`src/rtl/adc_sample_averager_pkg.sv`:
```
// Shared types and helpers for the ADC sample averager: FSM states,
// default sample width, offset-binary conversion and saturating negation.
package adc_pkg;

    localparam int WIRE_WIDTH_DEFAULT = 14;

    typedef enum logic [1:0] {
        IDLE  = 2'd0,
        ACCUM = 2'd1,
        HOLD  = 2'd2
    } state_e;

    // Offset binary becomes two's complement by flipping the sample MSB.
    function automatic logic [31:0] offset_to_twos(input logic [31:0] raw, input int width);
        return raw ^ (32'd1 << (width - 1));
    endfunction

    // The most negative code has no positive twin, so it clamps to full scale.
    function automatic logic signed [31:0] sat_negate(input logic signed [31:0] x, input int width);
        logic signed [31:0] min_v;
        min_v = -(32'sd1 <<< (width - 1));
        if (x == min_v) begin
            return -x - 32'sd1;
        end
        return -x;
    endfunction

endpackage

```
`src/rtl/adc_sample_averager_if.sv`:
```
// Handshake bundle between the ADC pins / SPGD controller and the averager.
interface adc_sample_averager_if #(
    parameter int WIRE_WIDTH = 14
);
    logic [WIRE_WIDTH-1:0] adc_in;
    logic                  adc_valid;
    logic                  start;
    logic                  busy;
    logic [WIRE_WIDTH-1:0] data_out;
    logic                  data_valid;
    logic                  data_ready;

    modport master (
        output adc_in, adc_valid, start, data_ready,
        input  busy, data_out, data_valid
    );

    modport slave (
        input  adc_in, adc_valid, start, data_ready,
        output busy, data_out, data_valid
    );
endinterface

```
`src/rtl/adc_sample_averager_offset_to_twos.sv`:
```
// Registered input stage: offset binary to two's complement, optionally
// negated with saturation when ADC_INVERT_EN is defined.
module adc_offset_to_twos
    import adc_pkg::*;
#(
    parameter int WIRE_WIDTH = WIRE_WIDTH_DEFAULT
) (
    input  logic                         clk,
    input  logic                         rst,
    input  logic [WIRE_WIDTH-1:0]        adc_i,
    input  logic                         adc_valid_i,
    input  logic                         accum_en_i,
    output logic signed [WIRE_WIDTH-1:0] s_data_o,
    output logic                         s_valid_o
);

    logic signed [WIRE_WIDTH-1:0] conv;
    logic signed [WIRE_WIDTH-1:0] s_data_q;
    logic                         s_valid_q;

    always_comb begin
`ifdef ADC_INVERT_EN
        conv = WIRE_WIDTH'(sat_negate(32'(signed'(WIRE_WIDTH'(offset_to_twos(32'(adc_i), WIRE_WIDTH)))), WIRE_WIDTH));
`else
        conv = WIRE_WIDTH'(offset_to_twos(32'(adc_i), WIRE_WIDTH));
`endif
    end

    always_ff @(posedge clk) begin
        if (rst) begin
            s_data_q  <= '0;
            s_valid_q <= 1'b0;
        end else begin
            s_data_q  <= conv;
            s_valid_q <= adc_valid_i && accum_en_i;
        end
    end

    assign s_data_o  = s_data_q;
    assign s_valid_o = s_valid_q;

endmodule

```
`src/rtl/adc_sample_averager.sv`:
```
// Averages a burst of 2^AVG_LOG2 converted ADC samples per start request and
// returns the floor-rounded mean over valid/ready. Option: ADC_INVERT_EN.
module adc_sample_averager
    import adc_pkg::*;
#(
    parameter int WIRE_WIDTH = WIRE_WIDTH_DEFAULT,
    parameter int AVG_LOG2   = 4
) (
    input logic                  clk,
    input logic                  rst,
    adc_sample_averager_if.slave bus
);

    localparam int ACC_W = WIRE_WIDTH + AVG_LOG2;
    localparam int CNT_W = AVG_LOG2 + 1;
    localparam int N     = 1 << AVG_LOG2;

    state_e                       state_q, state_d;
    logic signed [ACC_W-1:0]      acc_q, acc_d;
    logic [CNT_W-1:0]             cnt_q, cnt_d;
    logic signed [WIRE_WIDTH-1:0] data_out_q, data_out_d;
    logic                         data_valid_q, data_valid_d;
    logic                         busy_q, busy_d;
    logic signed [WIRE_WIDTH-1:0] s_data;
    logic                         s_valid;
    logic signed [ACC_W-1:0]      sum;

    adc_offset_to_twos #(
        .WIRE_WIDTH(WIRE_WIDTH)
    ) u_input (
        .clk        (clk),
        .rst        (rst),
        .adc_i      (bus.adc_in),
        .adc_valid_i(bus.adc_valid),
        .accum_en_i (state_q == ACCUM),
        .s_data_o   (s_data),
        .s_valid_o  (s_valid)
    );

    // Next-state logic; the final sample is folded in directly when computing the mean.
    always_comb begin
        state_d      = state_q;
        acc_d        = acc_q;
        cnt_d        = cnt_q;
        data_out_d   = data_out_q;
        data_valid_d = data_valid_q;
        sum          = acc_q + ACC_W'(s_data);
        case (state_q)
            IDLE: begin
                if (bus.start) begin
                    state_d = ACCUM;
                    acc_d   = '0;
                    cnt_d   = '0;
                end
            end
            ACCUM: begin
                if (s_valid) begin
                    acc_d = sum;
                    cnt_d = cnt_q + CNT_W'(1);
                    if (cnt_q == CNT_W'(N - 1)) begin
                        data_out_d   = WIRE_WIDTH'(sum >>> AVG_LOG2);
                        data_valid_d = 1'b1;
                        state_d      = HOLD;
                    end
                end
            end
            HOLD: begin
                if (data_valid_q && bus.data_ready) begin
                    data_valid_d = 1'b0;
                    state_d      = IDLE;
                end
            end
            default: state_d = IDLE;
        endcase
        busy_d = (state_d != IDLE);
    end

    always_ff @(posedge clk) begin
        if (rst) begin
            state_q      <= IDLE;
            acc_q        <= '0;
            cnt_q        <= '0;
            data_out_q   <= '0;
            data_valid_q <= 1'b0;
            busy_q       <= 1'b0;
        end else begin
            state_q      <= state_d;
            acc_q        <= acc_d;
            cnt_q        <= cnt_d;
            data_out_q   <= data_out_d;
            data_valid_q <= data_valid_d;
            busy_q       <= busy_d;
        end
    end

    assign bus.busy       = busy_q;
    assign bus.data_out   = data_out_q;
    assign bus.data_valid = data_valid_q;

endmodule

```
`src/flat_wrapper.sv`:
```
// flat-port wrapper written by rule: the top's interface ports become plain ports
module adc_sample_averager_flat import adc_pkg::*;
#(
    parameter int WIRE_WIDTH = WIRE_WIDTH_DEFAULT,
    parameter int AVG_LOG2   = 4
)
  (clk, rst, bus_adc_in, bus_adc_valid, bus_start, bus_data_ready, bus_busy, bus_data_out, bus_data_valid);
  adc_sample_averager_if #(.WIRE_WIDTH(WIRE_WIDTH)) bus_i ();
  input logic clk;
  input logic rst;
  input wire logic [$bits(bus_i.adc_in)-1:0] bus_adc_in;
  input wire logic [$bits(bus_i.adc_valid)-1:0] bus_adc_valid;
  input wire logic [$bits(bus_i.start)-1:0] bus_start;
  input wire logic [$bits(bus_i.data_ready)-1:0] bus_data_ready;
  output wire logic [$bits(bus_i.busy)-1:0] bus_busy;
  output wire logic [$bits(bus_i.data_out)-1:0] bus_data_out;
  output wire logic [$bits(bus_i.data_valid)-1:0] bus_data_valid;
  assign bus_i.adc_in = bus_adc_in;
  assign bus_i.adc_valid = bus_adc_valid;
  assign bus_i.start = bus_start;
  assign bus_i.data_ready = bus_data_ready;
  assign bus_busy = bus_i.busy;
  assign bus_data_out = bus_i.data_out;
  assign bus_data_valid = bus_i.data_valid;
  adc_sample_averager #(.WIRE_WIDTH(WIRE_WIDTH), .AVG_LOG2(AVG_LOG2)) u_core (.clk(clk), .rst(rst), .bus(bus_i));
endmodule
```
`config.mk`:
```
export PLATFORM = ihp-sg13g2
export DESIGN_NAME = adc_sample_averager_flat
export DESIGN_NICKNAME = d
export VERILOG_FILES = /design/src/rtl/adc_sample_averager_pkg.sv /design/src/rtl/adc_sample_averager_if.sv /design/src/rtl/adc_sample_averager_offset_to_twos.sv /design/src/rtl/adc_sample_averager.sv /design/src/flat_wrapper.sv
export SDC_FILE = /design/constraint.sdc
export NUM_CORES = 1
export LEC_CHECK = 0
export BUFFER_PORTS_ARGS = -buffer_cell sg13g2_buf_2
export CORE_MARGIN = 25
export CORE_UTILIZATION = 30
export CTS_CLUSTER_DIAMETER = 120
export DETAILED_ROUTE_END_ITERATION = 8
export HOLD_SLACK_MARGIN = 0.03
export SYNTH_ARGS = -nofsm -noshare
export SYNTH_HDL_FRONTEND = slang
export SYNTH_SLANG_ARGS = --single-unit
```
`constraint.sdc`:
```
create_clock -name clk -period 2.8 [get_ports clk]
set_input_delay 0.28 -clock clk [delete_from_list [all_inputs] [get_ports clk]]
set_output_delay 0.28 -clock clk [all_outputs]
set_load 0.01 [all_outputs]
```
# [Yosys cells after proc, flatten, opt, wreduce, memory -nomap -nowiden]
# Index checks and enable logic that the tools add are counted.
[totals] register_bits=56 input_bits=19 out_inout_bits=16
[classes] add_sub_neg=2 eq_ne=7 n_mux=15 n_bitwise=1 reduce_logical=9
[ops] op="18-bit two-way mux" n=2
[ops] op="18-bit case mux with 2 select lines" n=1
[ops] op="18-bit by 14-bit adder with 18-bit output" n=1
[ops] op="5-bit two-way mux" n=2
[ops] op="5-bit case mux with 2 select lines" n=1
[ops] op="2-bit two-way mux" n=4
[ops] op="2-bit by 1-bit inequality test with 1-bit output, second input constant" n=3
[ops] op="2-bit case mux with 3 select lines" n=1
[ops] op="3-bit AND reduction" n=2
[ops] op="2-bit nonzero test" n=3
[ops] op="5-bit by 1-bit adder with 5-bit output, second input constant" n=1
[ops] op="5-bit by 4-bit == test with 1-bit output, second input constant" n=1
[ops] op="4-bit AND reduction" n=1
[ops] op="1-bit two-way mux" n=3
[ops] op="2-bit by 1-bit == test with 1-bit output, second input constant" n=1
[ops] op="2-bit == test, second input constant" n=1
[ops] op="1-bit logical AND" n=2
[ops] op="2-bit zero test" n=1
[ops] op="2-bit inequality test, second input constant" n=1
[ops] op="1-bit case mux with 2 select lines" n=1
[ops] op="1-bit NOT" n=1

# [Logic depth before layout (Yosys ltp)]
# Gate-level depths: netlist of the first run.
[depth] depth_word=5 depth_mapped=11 ltp_nobuf=11

# [Hierarchy]
# A second synthesis of the first run with hierarchy kept.
[unflattened] cells_unflattened=353 area_unflattened_um2=5640.5
[modules_own_cells] mod="adc_sample_averager" instances=1 cells_per_inst=320 area_per_inst_um2=4677.0 seq_area_each_um2=2008.5
[modules_own_cells] mod="adc_offset_to_twos" instances=1 cells_per_inst=33 area_per_inst_um2=963.4 seq_area_each_um2=734.8

# [Least setup slack after synthesis of the first run]
# Ideal clock, no wire load.
[synth_timing] path_kind="register to register" startpoint="reg u_core.acc_q[4]" endpoint="reg u_core.data_out_q[13], in the netlist u_core.bus.data_out[13]" setup_ns=0.126 arrival_time_ns=1.748 required_ns=2.674 path_slack_ns=0.926 stages_incl_launch_ff=12 n_path_buf=0 period_less_slack_ns=1.874 cell_sequence="dfrbpq_1 > xnor2_1 > nor4_2 > a221oi_1 > nand2b_1 > nand4_1 > a21o_1 > a221oi_1 > or4_2 > and3_1 > o21ai_1 > a21oi_1"
[synth_between] elab_chain_len=1
[synth_rtl] element="from (decl)" line="adc_sample_averager.sv:19" source="logic signed [ACC_W-1:0] acc_q, acc_d;"
[synth_rtl] element="from (signal assigned)" line="adc_sample_averager.sv:81" source="acc_q <= '0;"
[synth_rtl] element="from (signal assigned)" line="adc_sample_averager.sv:88" source="acc_q <= acc_d;"
[synth_rtl] element="18-bit by 14-bit adder with 18-bit output" line="adc_sample_averager.sv:47" source="sum = acc_q + ACC_W'(s_data);"
[synth_rtl] element="to (signal assigned)" line="adc_sample_averager.sv:90" source="data_out_q <= data_out_d;"
[synth_rtl] element="to (decl)" line="adc_sample_averager.sv:21" source="logic signed [WIRE_WIDTH-1:0] data_out_q, data_out_d;"
# Every way passes these cells.
# A chain may end at the register's enable or synchronous reset.

# [Final worst setup path of the first run]
[layout_timing] startpoint="reg u_core.acc_q[4]" endpoint="reg u_core.data_out_q[10], in the netlist u_core.bus.data_out[10]"
# The elaborated chain is that of the path after synthesis.

==> results of run 1 <==
==> per-stage QoR <==
| step | hold WS [ns] | cells | utilization, % |
|---|---|---|---|
| CTS | 0.1342 | 481 | 35.22 |
| global route | 0.1095 | 481 | 35.22 |
| finish | 0.1489 | 481 | 35.22 |
| global placement | 0.2798 | 472 | 34.53 |
| floorplan | 0.2810 | 436 | - |
| detailed placement | 0.2842 | 472 | 34.53 |
==> state kept, by name (all words and copies together) (netlist names) <==
register,count
u_core.acc_q,18
u_core.bus.busy,1
u_core.bus.data_out,14
u_core.bus.data_valid,1
u_core.cnt_q,5
u_core.state_q,2
u_core.u_input.s_data_o,14
u_core.u_input.s_valid_o,1
==> final timing paths <==
| path | to | depth (start not counted) |
|---|---|---|
| hold reg to reg | u_core.bus.data_out[12]$_SDFFE_PP0P_ | 2 |
| setup reg to reg | u_core.bus.data_out[10]$_SDFFE_PP0P_ | 11 |
| hold / removal | u_core.u_input.s_data_o[13]$_SDFF_PP0_ | 2 |
| setup / recovery | u_core.bus.data_out[10]$_SDFFE_PP0P_ | 11 |
==> cells in the mapped netlist, types with 5 or more instances <==
cell | n | share of area (%)
sg13g2_dfrbpq_1 | 56 | 47
sg13g2_nand2_1 | 40 | 5.0
sg13g2_xor2_1 | 10 | 2.5
sg13g2_xnor2_1 | 11 | 2.8
sg13g2_and2_1 | 5 | 0.78
sg13g2_nor2b_1 | 17 | 2.7
sg13g2_and3_1 | 9 | 2.0
sg13g2_a21o_1 | 8 | 1.8
sg13g2_nand2b_1 | 11 | 1.7
sg13g2_o21ai_1 | 37 | 5.8
sg13g2_nor2_1 | 39 | 4.9
sg13g2_a22oi_1 | 11 | 2.1
sg13g2_inv_1 | 13 | 1.2
sg13g2_buf_1 | 15 | 1.9
sg13g2_a21oi_1 | 49 | 7.7
sg13g2_nor3_1 | 20 | 3.1
==> layer usage <==
layer   vias to the layer above  global-route usage (%)
Metal1                     1501                       -
Metal5                        -                       0
Metal2                     1242                   10.10
Metal3                       68                   6.982
Metal4                        0                 0.01237
==> cell families after synthesis <==
family,count (synthesis),share of synthesized area (%)
AND/OR/NAND/NOR,164,25.08
AO/OA/AOI/OAI,108,18.07
flip-flops,56,47.46
buffers and inverters,29,3.359
XOR/XNOR,21,5.273
multiplexers,2,0.6278
other,1,0.1256
==> power breakdown <==
group,switching [mW],internal (mW),total (mW)
clock network,0.168,0.119,0.288
logic,0.0531,0.0335,0.0866
registers,0.00985,1.09,1.10
==> layout make-up <==
| cell class | instances | share of cell area [%] |
|---|---|---|
| Multi-Input combinational cell | 295 | 42.80 |
| Sequential cell | 56 | 41.40 |
| Timing Repair Buffer | 52 | 6.627 |
| Tie cell | 56 | 6.134 |
| Clock buffer | 9 | 1.972 |
| Inverter | 13 | 1.068 |
==> critical path: cells and delay by family (launching register included) <==
kind,cells,cell delay [ns]
flops,1,0.28
simple gates,4,0.50
compound gates,6,1.15
xor+xnor,1,0.14
==> results.md, run 1 <==
* Setup CP Type: flop to flop
* Initial antenna violation count at 0
* Number of distinct library cells after synthesis at 32
* First-pass GRT wire length at 17,320 um
* Hold Vio Cnt, Final at 0
* Arrival time of the worst setup path at 2.32 ns
* DRC violation count after routing at 0
* Clk sink count at 56
* Global placement routability congestion at 0.5103
* Tightest Pin Transition at 0.4422 ns
* Metal2 layer wirelength in the final routing at 5539 um
* Warnings from Yosys at 1
* Instance count of the mapped netlist at 381
* Pins over their fanout limit at 0
* Vias after detailed routing at 2,811
* I/O Buffers at 34
* Largest net degree at the start of global routing at 9
* Count of boundary I/O pins at 35
* Number of DRC markers after the initial detailed-route iteration at 111
* Static leakage at 778.2 nW
* Tmin final at 2.205 ns
* Area inside the core boundary at 18,810 sq um
* Amount of wire on Metal4 after detailed routing at 329 um
* Post-placement cell area at 6496 sq um
* Pins over their slew limit at 0
* Commonest register cell after synthesis: sg13g2_dfrbpq_1
* Sum of overflow across all layers after global routing at 0
* Max FO, Critical Path at 7
* Starting Density at 30.73%
* Place WS at 0.6401 ns
* Total routing resource utilization after global routing at 4.191%
* Setup clock skew after layout at 0.005863 ns
* Overall power at 1.475 mW
* Metal3 WL at 4933 um
* Ratio of final minimum period to clock period at 78.76%
* Commonest cells after routing, fill and taps aside: sg13g2_dfrbpq_1, sg13g2_tiehi, sg13g2_a21oi_1, sg13g2_nand2_1, sg13g2_nor2_1
* Post-Syn Area per Cell at 15.17 sq um
* Max-Slew Margin vs Limit at 82.36%
* Width of the die at 188.8 um
* Master of the slowest instance on the critical path: sg13g2_a221oi_1
* Row count at 36
* Drt total wl at 10,800 um
* Resized Gates After CTS at 0
* Average wire per cell in the routed design at 22.46 um
* Number of antenna-violating nets in the routed design at 0
* Kind of start point of the critical path: flop
* # nets final at 502
* Root buf cell: sg13g2_buf_4
* Crit. End Element: flop
* Worst reg2reg startpoint: u_core.acc_q[4]$_SDFFE_PP0P_
* Max-capacitance violation count at 0
* Setup TNS Final at 0 ns
* Depth of the CTS H-tree at 3
* First-pass detailed-route iteration total at 4
* Achievable frequency at 453.4 MHz
* Setup Viol. Count Final at 0
* Count of hold buffers inserted by post-cts repair at 0
* Timing startpoint of the critical path: u_core.acc_q[4]$_SDFFE_PP0P_
* Final instance area at 6626 sq um
* Longest Clk Path Bufs at 2
* Half-perimeter wire length after placement at 8514 um
* Clock slew seen by the registers of the worst setup and hold paths at 0.05 ns
* HP Start: bus_adc_in[13]
* Chain of cells forming the critical path: xnor2_1 -> nor4_2 -> a221oi_1 -> nand2b_1 -> nand4_1 -> a21o_1 -> a221oi_1 -> o21ai_1 -> and3_1 -> o21ai_1 -> a21oi_1
* Number of clock buffers inserted by TritonCTS at 9
* Combined area of all synthesized cells at 5781 sq um
* Class of the tightest hold or removal check: input pin to flop
* Multi-input gate area at 2836 sq um
* Height of the chip at 188.8 um
* Seq/Total Area, Yosys at 47.46%
* Power density cells at 222.7 nW/um^2
* Filler cell count in the final layout at 1,250
* Unrepaired setup endpoints after global routing: false
* Number of tapcells at 0
* Post-synthesis to final-layout area growth at 14.63%
* Setup fix buffers added after clock tree synthesis at 0
* Full die area at 35,650 sq um
* Synthesized flop and latch total at 56
* Status: finished, final reports clean
* Top Layer Used: Metal4
* Data required time of the critical path at 2.92 ns
* Vias in the first global route at 2,904
* Delay of the slowest cell on the worst path at 0.39 ns
* Via density per instance at 5.844
* Worst Setup Slack, final at 0.5947 ns
* Share of cells above drive strength 1 at 10.19%
* Total area of sequential cells at 2743 sq um
* Number of antenna cells inserted at 0
* R2r setup slk at 0.59 ns
* TritonCTS clock tree: built
* IR drop worst, VDD at 4.645 mV
* Clock latency at the later pin of the worst-skew pair at 0.24 ns
Note: power is estimated with default switching activity, not from simulation.
==> inputs of run 2 (changes only) <==
--- a/config.mk
+++ b/config.mk
@@ -5,6 +5,7 @@
 export SDC_FILE = /design/constraint.sdc
 export NUM_CORES = 1
 export LEC_CHECK = 0
+export ABC_AREA = 1
 export BUFFER_PORTS_ARGS = -buffer_cell sg13g2_buf_2
 export CORE_MARGIN = 25
 export CORE_UTILIZATION = 30
==> constraint.sdc (replaced) <==
create_clock -name clk -period 1.92 [get_ports clk]
set_input_delay 0.192 -clock clk [delete_from_list [all_inputs] [get_ports clk]]
set_output_delay 0.192 -clock clk [all_outputs]
set_load 0.01 [all_outputs]
==> results.md, run 2 <==
* Ratio of final minimum period to clock period at 98.45% (was 78.76%)
* Row count at 34 (was 36)
* Max-capacitance violation count at 0 (unchanged)
* Setup TNS Final at 0 ns (unchanged)
* Most frequent standard cell in the layout excluding fill and tap cells: sg13g2_nand2_1
* Cell type with the largest total area after synthesis: sg13g2_dfrbpq_1 (unchanged)
* Post-placement cell area at 5948 sq um (was 6496 sq um)
* Commonest cells after routing, fill and taps aside: sg13g2_nand2_1, sg13g2_tiehi, sg13g2_dfrbpq_1, sg13g2_a21oi_1, sg13g2_buf_2 (was sg13g2_dfrbpq_1, sg13g2_tiehi, sg13g2_a21oi_1, sg13g2_nand2_1, sg13g2_nor2_1)
* Average wire per cell in the routed design at 18.55 um (was 22.46 um)
* Chain of cells forming the critical path: nand2_2 -> o21ai_1 -> nand2_1 -> nand2_2 -> nand2_2 -> nand2_2 -> nand2_2 -> nand2_2 -> nand2_2 -> nand3_1 -> nand3_1 -> buf_2 -> nand2_2 -> nand3_1 -> nand2_2 -> nand2_2 -> nand2_2 -> nand3_1 -> nand2_2 -> nand3_1 -> nand3_1 -> nand3_1 -> a21oi_1 (was xnor2_1 -> nor4_2 -> a221oi_1 -> nand2b_1 -> nand4_1 -> a21o_1 -> a221oi_1 -> o21ai_1 -> and3_1 -> o21ai_1 -> a21oi_1)
* Metal2 routing resource usage after global routing at 8.671% (was 10.10%)
* Xor/xnor cell area share of the yosys netlist at 5.296% (was 5.273%)
* Area share of the leading cell type in the synthesized netlist at 52.68% (was 47.46%)
* Dominant combinational cell family by area after synthesis: simple AND/OR/NAND/NOR gates (unchanged)
* Crit. End Element: flop (unchanged)
* Pins over their fanout limit at 0 (unchanged)
* Clock latency at the later pin of the worst-skew pair at 0.23 ns (was 0.24 ns)
* Root buf cell: sg13g2_buf_4 (unchanged)
* Depth of the CTS H-tree at 3 (unchanged)
* Status: finished, final reports clean (unchanged)
* Multi-input gate area at 2223 sq um (was 2836 sq um)
* Commonest register cell after synthesis: sg13g2_dfrbpq_1 (unchanged)
* Arrival time of the worst setup path at 1.99 ns (was 2.32 ns)
* IR drop worst, VDD at 3.946 mV (was 4.645 mV)
* Most repeated library cell on the critical path: sg13g2_nand2_2
* Unrepaired setup endpoints after global routing: true (was false)
* Count of boundary I/O pins at 35 (unchanged)
* Initial antenna violation count at 0 (unchanged)
* Vias after detailed routing at 2,364 (was 2,811)
* Combined area of all synthesized cells at 5207 sq um (was 5781 sq um)
* Static leakage at 680.4 nW (was 778.2 nW)
* Instance count of the mapped netlist at 342 (was 381)
* Count of hold buffers inserted by post-cts repair at 0 (unchanged)
* Half-perimeter wire length after placement at 6620 um (was 8514 um)
* Max FO, Critical Path at 3 (was 7)
* Hold Vio Cnt, Final at 0 (unchanged)
* Global route hottest layer: Metal2 (unchanged)
* Register containing the most flip-flops in the final layout: u_core.acc_q (unchanged)
* First-pass detailed-route iteration total at 4 (unchanged)
* Via density per instance at 5.095 (was 5.844)
* Number of antenna cells inserted at 0 (unchanged)
* Starting Density at 30.92% (was 30.73%)
* Drt total wl at 8605 um (was 10,800 um)
* Achievable frequency at 529.0 MHz (was 453.4 MHz)
* Tmin final at 1.890 ns (was 2.205 ns)
* Post-synthesis to final-layout area growth at 20.31% (was 14.63%)
* Worst Hold Slack at 0.06523 ns (was 0.1489 ns)
* # nets final at 485 (was 502)
* Vias in the first global route at 2,346 (was 2,904)
* Longest Clk Path Bufs at 2 (unchanged)
* Delay of the slowest cell on the worst path at 0.20 ns (was 0.39 ns)
* Top post-synthesis cells by area: sg13g2_dfrbpq_1, sg13g2_nand2_1, sg13g2_a21oi_1, sg13g2_xor2_1, sg13g2_o21ai_1 (was sg13g2_dfrbpq_1, sg13g2_a21oi_1, sg13g2_o21ai_1, sg13g2_nand2_1, sg13g2_nor2_1)
* I/O Buffers at 34 (unchanged)
* Total area of sequential cells at 2749 sq um (was 2743 sq um)
* Tightest Pin Transition at 0.3692 ns (was 0.4422 ns)
* Cell with the most instances after synthesis: sg13g2_nand2_1 (was sg13g2_dfrbpq_1)
* Global placement routability congestion at 0.4822 (was 0.5103)
* Final instance area at 6265 sq um (was 6626 sq um)
* Area inside the core boundary at 16,840 sq um (was 18,810 sq um)
* Max FFs per register at 18 (unchanged)
* Most numerous cell types in the synthesized netlist: sg13g2_nand2_1, sg13g2_dfrbpq_1, sg13g2_a21oi_1 (was sg13g2_dfrbpq_1, sg13g2_a21oi_1, sg13g2_nand2_1)
* Power density cells at 341.5 nW/um^2 (was 222.7 nW/um^2)
* Number of distinct library cells after synthesis at 25 (was 32)
* Max-Slew Margin vs Limit at 85.28% (was 82.36%)
* Number of clock buffers inserted by TritonCTS at 9 (unchanged)
* Pins over their slew limit at 0 (unchanged)
* Width of the die at 181.8 um (was 188.8 um)
* Synthesized flop and latch total at 56 (unchanged)
* Sum of overflow across all layers after global routing at 0 (unchanged)
* Master of the slowest instance on the critical path: sg13g2_dfrbpq_2 (was sg13g2_a221oi_1)
* Post-Syn Area per Cell at 15.23 sq um (was 15.17 sq um)
* Share of cell area taken by muxes after synthesis at 0% (was 0.6278%)
* DRC violation count after routing at 0 (unchanged)
* Total routing resource utilization after global routing at 3.477% (was 4.191%)
* Share of cells above drive strength 1 at 16.16% (was 10.19%)
* Clk sink count at 56 (unchanged)
* Compound-gate portion of the synthesized area at 13.07% (was 18.07%)
* Height of the chip at 181.8 um (was 188.8 um)
* GR Layer Usage Metal4 at 0.02689% (was 0.01237%)
* Largest net degree at the start of global routing at 9 (unchanged)
* Setup clock skew after layout at 0.003911 ns (was 0.005863 ns)
* TritonCTS clock tree: built (unchanged)
* Post-synthesis simple-gate area fraction at 23.59% (was 25.08%)
* Full die area at 33,030 sq um (was 35,650 sq um)
* First-pass GRT wire length at 13,320 um (was 17,320 um)
* Clock slew seen by the registers of the worst setup and hold paths at 0.05 ns (about the same)
* Kind of start point of the critical path: flop (unchanged)
* Number of tapcells at 0 (unchanged)
* Number of antenna-violating nets in the routed design at 0 (unchanged)
* Setup CP Type: flop to flop (unchanged)
* Metal3 demand-to-capacity share in global routing at 5.552% (was 6.982%)
* Filler cell count in the final layout at 1,105 (was 1,250)
* Number of DRC markers after the initial detailed-route iteration at 55 (was 111)
* Class of the tightest hold or removal check: input pin to flop (unchanged)
* Seq/Total Area, Yosys at 52.68% (was 47.46%)
* Data required time of the critical path at 2.02 ns (was 2.92 ns)
* Setup Viol. Count Final at 0 (unchanged)
* Warnings from Yosys at 1 (unchanged)
==> run 2: per-stage QoR <==
| step | worst slack, ns | total power [mW] | util [%] | std cells |
|---|---|---|---|---|
| floorplan | 0.2281 | 1.709 | - | 397 |
| global placement | 0.09653 | 1.743 | 35.32 | 436 |
| detailed placement | 0.02527 | 1.745 | 35.32 | 436 |
| CTS | 0.04213 | 2.156 | 36.13 | 446 |
| global route | -0.1374 | 2.213 | 37.20 | 464 |
| finish | 0.02968 | 2.140 | 37.20 | 464 |
==> run 2: logic make-up after synthesis <==
| family | after synthesis |
|---|---|
| other | 1 |
| buffers and inverters | 45 |
| AO/OA/AOI/OAI | 73 |
| XOR/XNOR | 19 |
| AND/OR/NAND/NOR | 148 |
| flip-flops | 56 |
==> run 2: final cells by class <==
cell class	count	area share, %
tie	56	6.487
inverter	32	2.780
timing repair buffer	71	9.296
clock buffer	9	2.085
multi-input combinational	240	35.48
sequential	56	43.87
==> run 2: metal layers <==
layer / routed length (um) / part of all wire [%]
Metal2: 4751 / 55
Metal3: 3636 / 42
Metal4: 217 / 2.5
Metal5: 0 / 0
==> run 2: worst paths after layout <==
kind	startpoint	end	slack (ns)	cells after the start
max	u_core.acc_q[0]$_SDFFE_PP0P_	u_core.acc_q[17]$_SDFFE_PP0P_	0.03	23
min	bus_adc_in[13]	u_core.u_input.s_data_o[13]$_SDFF_PP0_	0.07	2
max reg2reg	u_core.acc_q[0]$_SDFFE_PP0P_	u_core.acc_q[17]$_SDFFE_PP0P_	0.03	23
min reg2reg	u_core.cnt_q[3]$_SDFFE_PP0P_	u_core.cnt_q[3]$_SDFFE_PP0P_	0.30	2
==> run 2: worst max-delay path: cells and delay by family, from the launching register on <==
| kind | cells | cell delay, ns |
|---|---|---|
| AND/OR/NAND/NOR | 20 | 1.24 |
| AO/OA/AOI/OAI | 2 | 0.22 |
| flip-flops | 1 | 0.20 |
| buffers and inverters | 1 | 0.11 |
==> run 2: what timing repair did <==
item	4_1_cts	5_1_grt
setup endpoints to repair	1	11
resized for setup	0	15
setup buffers	1	19
pin swaps	1	11
==> run 2: where the power goes <==
part           internal [mW]  switching (mW)
clock                  0.173           0.236
combinational         0.0476          0.0776
sequential              1.60         0.00813
==> inputs of run 3 (changes only) <==
--- a/config.mk
+++ b/config.mk
@@ -12,6 +12,7 @@
 export CTS_CLUSTER_DIAMETER = 120
 export DETAILED_ROUTE_END_ITERATION = 8
 export HOLD_SLACK_MARGIN = 0.03
+export MAX_ROUTING_LAYER = Metal4
 export SYNTH_ARGS = -nofsm -noshare
 export SYNTH_HDL_FRONTEND = slang
 export SYNTH_SLANG_ARGS = --single-unit
==> results.md, run 3 (same netlist as run 2, synthesis figures left out) <==
* Power density cells at 341.6 nW/um^2 (was 341.5 nW/um^2)
* Register containing the most flip-flops in the final layout: u_core.acc_q (unchanged)
* Max-Slew Margin vs Limit at 85.34% (was 85.28%)
* Vias after detailed routing at 2,367 (was 2,364)
* TritonCTS clock tree: built (unchanged)
* Overall power at 2.140 mW (about the same)
* Pins over their slew limit at 0 (unchanged)
* Count of hold buffers inserted by post-cts repair at 0 (unchanged)
* Clock latency at the later pin of the worst-skew pair at 0.23 ns (about the same)
* Setup clock skew after layout at 0.004277 ns (was 0.003911 ns)
* Most frequent standard cell in the layout excluding fill and tap cells: sg13g2_nand2_1 (unchanged)
* Setup Viol. Count Final at 0 (unchanged)
* Final core utilization at 37.20% (unchanged)
* Width of the die at 181.8 um (unchanged)
* Post-synthesis to final-layout area growth at 20.31% (unchanged)
* Share of cells above drive strength 1 at 16.16% (unchanged)
* Commonest cells after routing, fill and taps aside: sg13g2_nand2_1, sg13g2_tiehi, sg13g2_dfrbpq_1, sg13g2_a21oi_1, sg13g2_buf_2 (unchanged)
* Internal power at 1.817 mW (about the same)
* Setup CP Type: flop to flop (unchanged)
* Vias in the first global route at 2,362 (was 2,346)
* Number of DRC markers after the initial detailed-route iteration at 60 (was 55)
* Largest net degree at the start of global routing at 9 (unchanged)
* Ratio of final minimum period to clock period at 98.79% (was 98.45%)
* Crit. End Element: flop (unchanged)
* Full die area at 33,030 sq um (unchanged)
* Net Sw Frac at 15.05% (was 15.03%)
* Drt total wl at 8631 um (was 8605 um)
* Chain of cells forming the critical path: nand2_2 -> o21ai_1 -> nand2_1 -> nand2_2 -> nand2_2 -> nand2_2 -> nand2_2 -> nand2_2 -> nand2_2 -> nand3_1 -> nand3_1 -> buf_2 -> nand2_2 -> nand3_1 -> nand2_2 -> nand2_2 -> nand2_2 -> nand3_1 -> nand2_2 -> nand3_1 -> nand3_1 -> nand3_1 -> a21oi_1 (unchanged)
* Clk sink count at 56 (unchanged)
* Pins over their fanout limit at 0 (unchanged)
* Most repeated library cell on the critical path: sg13g2_nand2_2 (unchanged)
* Count of boundary I/O pins at 35 (unchanged)
* Unrepaired setup endpoints after global routing: true (unchanged)
* Max FFs per register at 18 (unchanged)
* Clock power share at 19.2% (was 19.1%)
* Average wire per cell in the routed design at 18.60 um (was 18.55 um)
* # nets final at 485 (unchanged)
* Share of power burned in combinational logic at 5.8% (was 5.9%)
* I/O Buffers at 34 (unchanged)
* Clock slew seen by the registers of the worst setup and hold paths at 0.05 ns (about the same)
* First-pass GRT wire length at 13,370 um (was 13,320 um)
* Number of tapcells at 0 (unchanged)
* Area inside the core boundary at 16,840 sq um (unchanged)
* Hold Vio Cnt, Final at 0 (unchanged)
* Filler cell count in the final layout at 1,105 (unchanged)
* Tmin final at 1.897 ns (was 1.890 ns)
* Root buf cell: sg13g2_buf_4 (unchanged)
* Kind of start point of the critical path: flop (unchanged)
* First-pass detailed-route iteration total at 4 (unchanged)
* Static leakage at 680.4 nW (unchanged)
* Half-perimeter wire length after placement at 6620 um (unchanged)
* Tightest Pin Transition at 0.3675 ns (was 0.3692 ns)
* Starting Density at 30.92% (unchanged)
* Max FO, Critical Path at 3 (unchanged)
* Arrival time of the worst setup path at 2.00 ns (was 1.99 ns)
* Class of the tightest hold or removal check: input pin to flop (unchanged)
* DRC violation count after routing at 0 (unchanged)
* Initial antenna violation count at 0 (unchanged)
* Via density per instance at 5.101 (was 5.095)
* Number of antenna cells inserted at 0 (unchanged)
* Achievable frequency at 527.2 MHz (was 529.0 MHz)
* Number of clock buffers inserted by TritonCTS at 9 (unchanged)
* Row count at 34 (unchanged)
* Psw at 322.0 uW (was 321.6 uW)
* Height of the chip at 181.8 um (unchanged)
* Longest Clk Path Bufs at 2 (unchanged)
* Part of the total power dissipated in sequential elements at 75.0% (about the same)
* Sum of overflow across all layers after global routing at 0 (unchanged)
* Global placement routability congestion at 0.5927 (was 0.4822)
* IR drop worst, VDD at 3.946 mV (about the same)
* Data required time of the critical path at 2.02 ns (about the same)
* Max-capacitance violation count at 0 (unchanged)
* Total routing resource utilization after global routing at 4.837% (was 3.477%)
* Delay of the slowest cell on the worst path at 0.20 ns (about the same)
* Depth of the CTS H-tree at 3 (unchanged)
* Number of antenna-violating nets in the routed design at 0 (unchanged)
* Status: finished, final reports clean (unchanged)
* Master of the slowest instance on the critical path: sg13g2_dfrbpq_2 (unchanged)
-- run 3: cell counts in the layout (fill, tap and decap cells not counted) --
No cell type changed its count.
-- run 3: layout make-up --
cell class	instances	area [sq um]	area share, %
inverters	32	174.2	2.780
clock buffers	9	130.6	2.085
multi-input cells	240	2223	35.48
tie cells	56	406.4	6.487
flip-flops and latches	56	2749	43.87
repair buffers	71	582.4	9.296
-- run 3: power by group through the flow --
stage               registers [mW]  logic, mW  clock network [mW]
floorplan                     1.62     0.0846                   0
global placement              1.63      0.117                   0
detailed placement            1.63      0.119                   0
CTS                           1.60      0.120               0.434
global route                  1.60      0.142               0.469
finish                        1.60      0.125               0.410
-- run 3: worst paths after layout --
| kind | slack (ns) | depth (start not counted) | end | from |
|---|---|---|---|---|
| worst max-delay path | 0.02 | 23 | u_core.acc_q[17]$_SDFFE_PP0P_ | u_core.acc_q[0]$_SDFFE_PP0P_ |
| worst min-delay path | 0.06 | 2 | u_core.u_input.s_data_o[13]$_SDFF_PP0_ | bus_adc_in[13] |
| worst max register to register | 0.02 | 23 | u_core.acc_q[17]$_SDFFE_PP0P_ | u_core.acc_q[0]$_SDFFE_PP0P_ |
| worst min register to register | 0.29 | 2 | u_core.cnt_q[1]$_SDFFE_PP0P_ | u_core.cnt_q[1]$_SDFFE_PP0P_ |
-- run 3: worst max-delay path, delay by kind of cell (launching register included) --
family | cells | cell delay (ns)
AO/OA/AOI/OAI | 2 | 0.22
buffers and inverters | 1 | 0.11
flip-flops | 1 | 0.20
AND/OR/NAND/NOR | 20 | 1.24
-- run 3: repair_timing --
action,CTS,global route
pin swaps,1,11
setup endpoints to repair,1,11
resized for setup,0,15
hold endpoints to repair,0,0
setup buffers,1,19
-- run 3: routing by layer --
metal | routed length, um | part of all wire [%] | global-route usage (%) | vias up
Metal5 | 0 | 0 | - | -
Metal4 | 181 | 2.1 | 0.04033 | 0
Metal3 | 3643 | 42 | 5.510 | 35
Metal2 | 4806 | 56 | 8.765 | 1008
Metal1 | - | - | - | 1324
-- run 3: stage by stage --
| stage | instance area (sq um) | TNS (ns) | hold WS [ns] | setup slack (ns) | std cells |
|---|---|---|---|---|---|
| final | 6265 | 0 | 0.06290 | 0.02316 | 464 |
| after global routing | 6265 | -1.038 | 0.03761 | -0.1370 | 464 |
| after CTS | 6086 | 0 | 0.04563 | 0.04213 | 446 |
| after detailed placement | 5948 | 0 | 0.2809 | 0.02527 | 436 |
| after global placement | 5948 | 0 | 0.2721 | 0.09653 | 436 |
| after floorplan | 5607 | 0 | 0.2449 | 0.2281 | 397 |
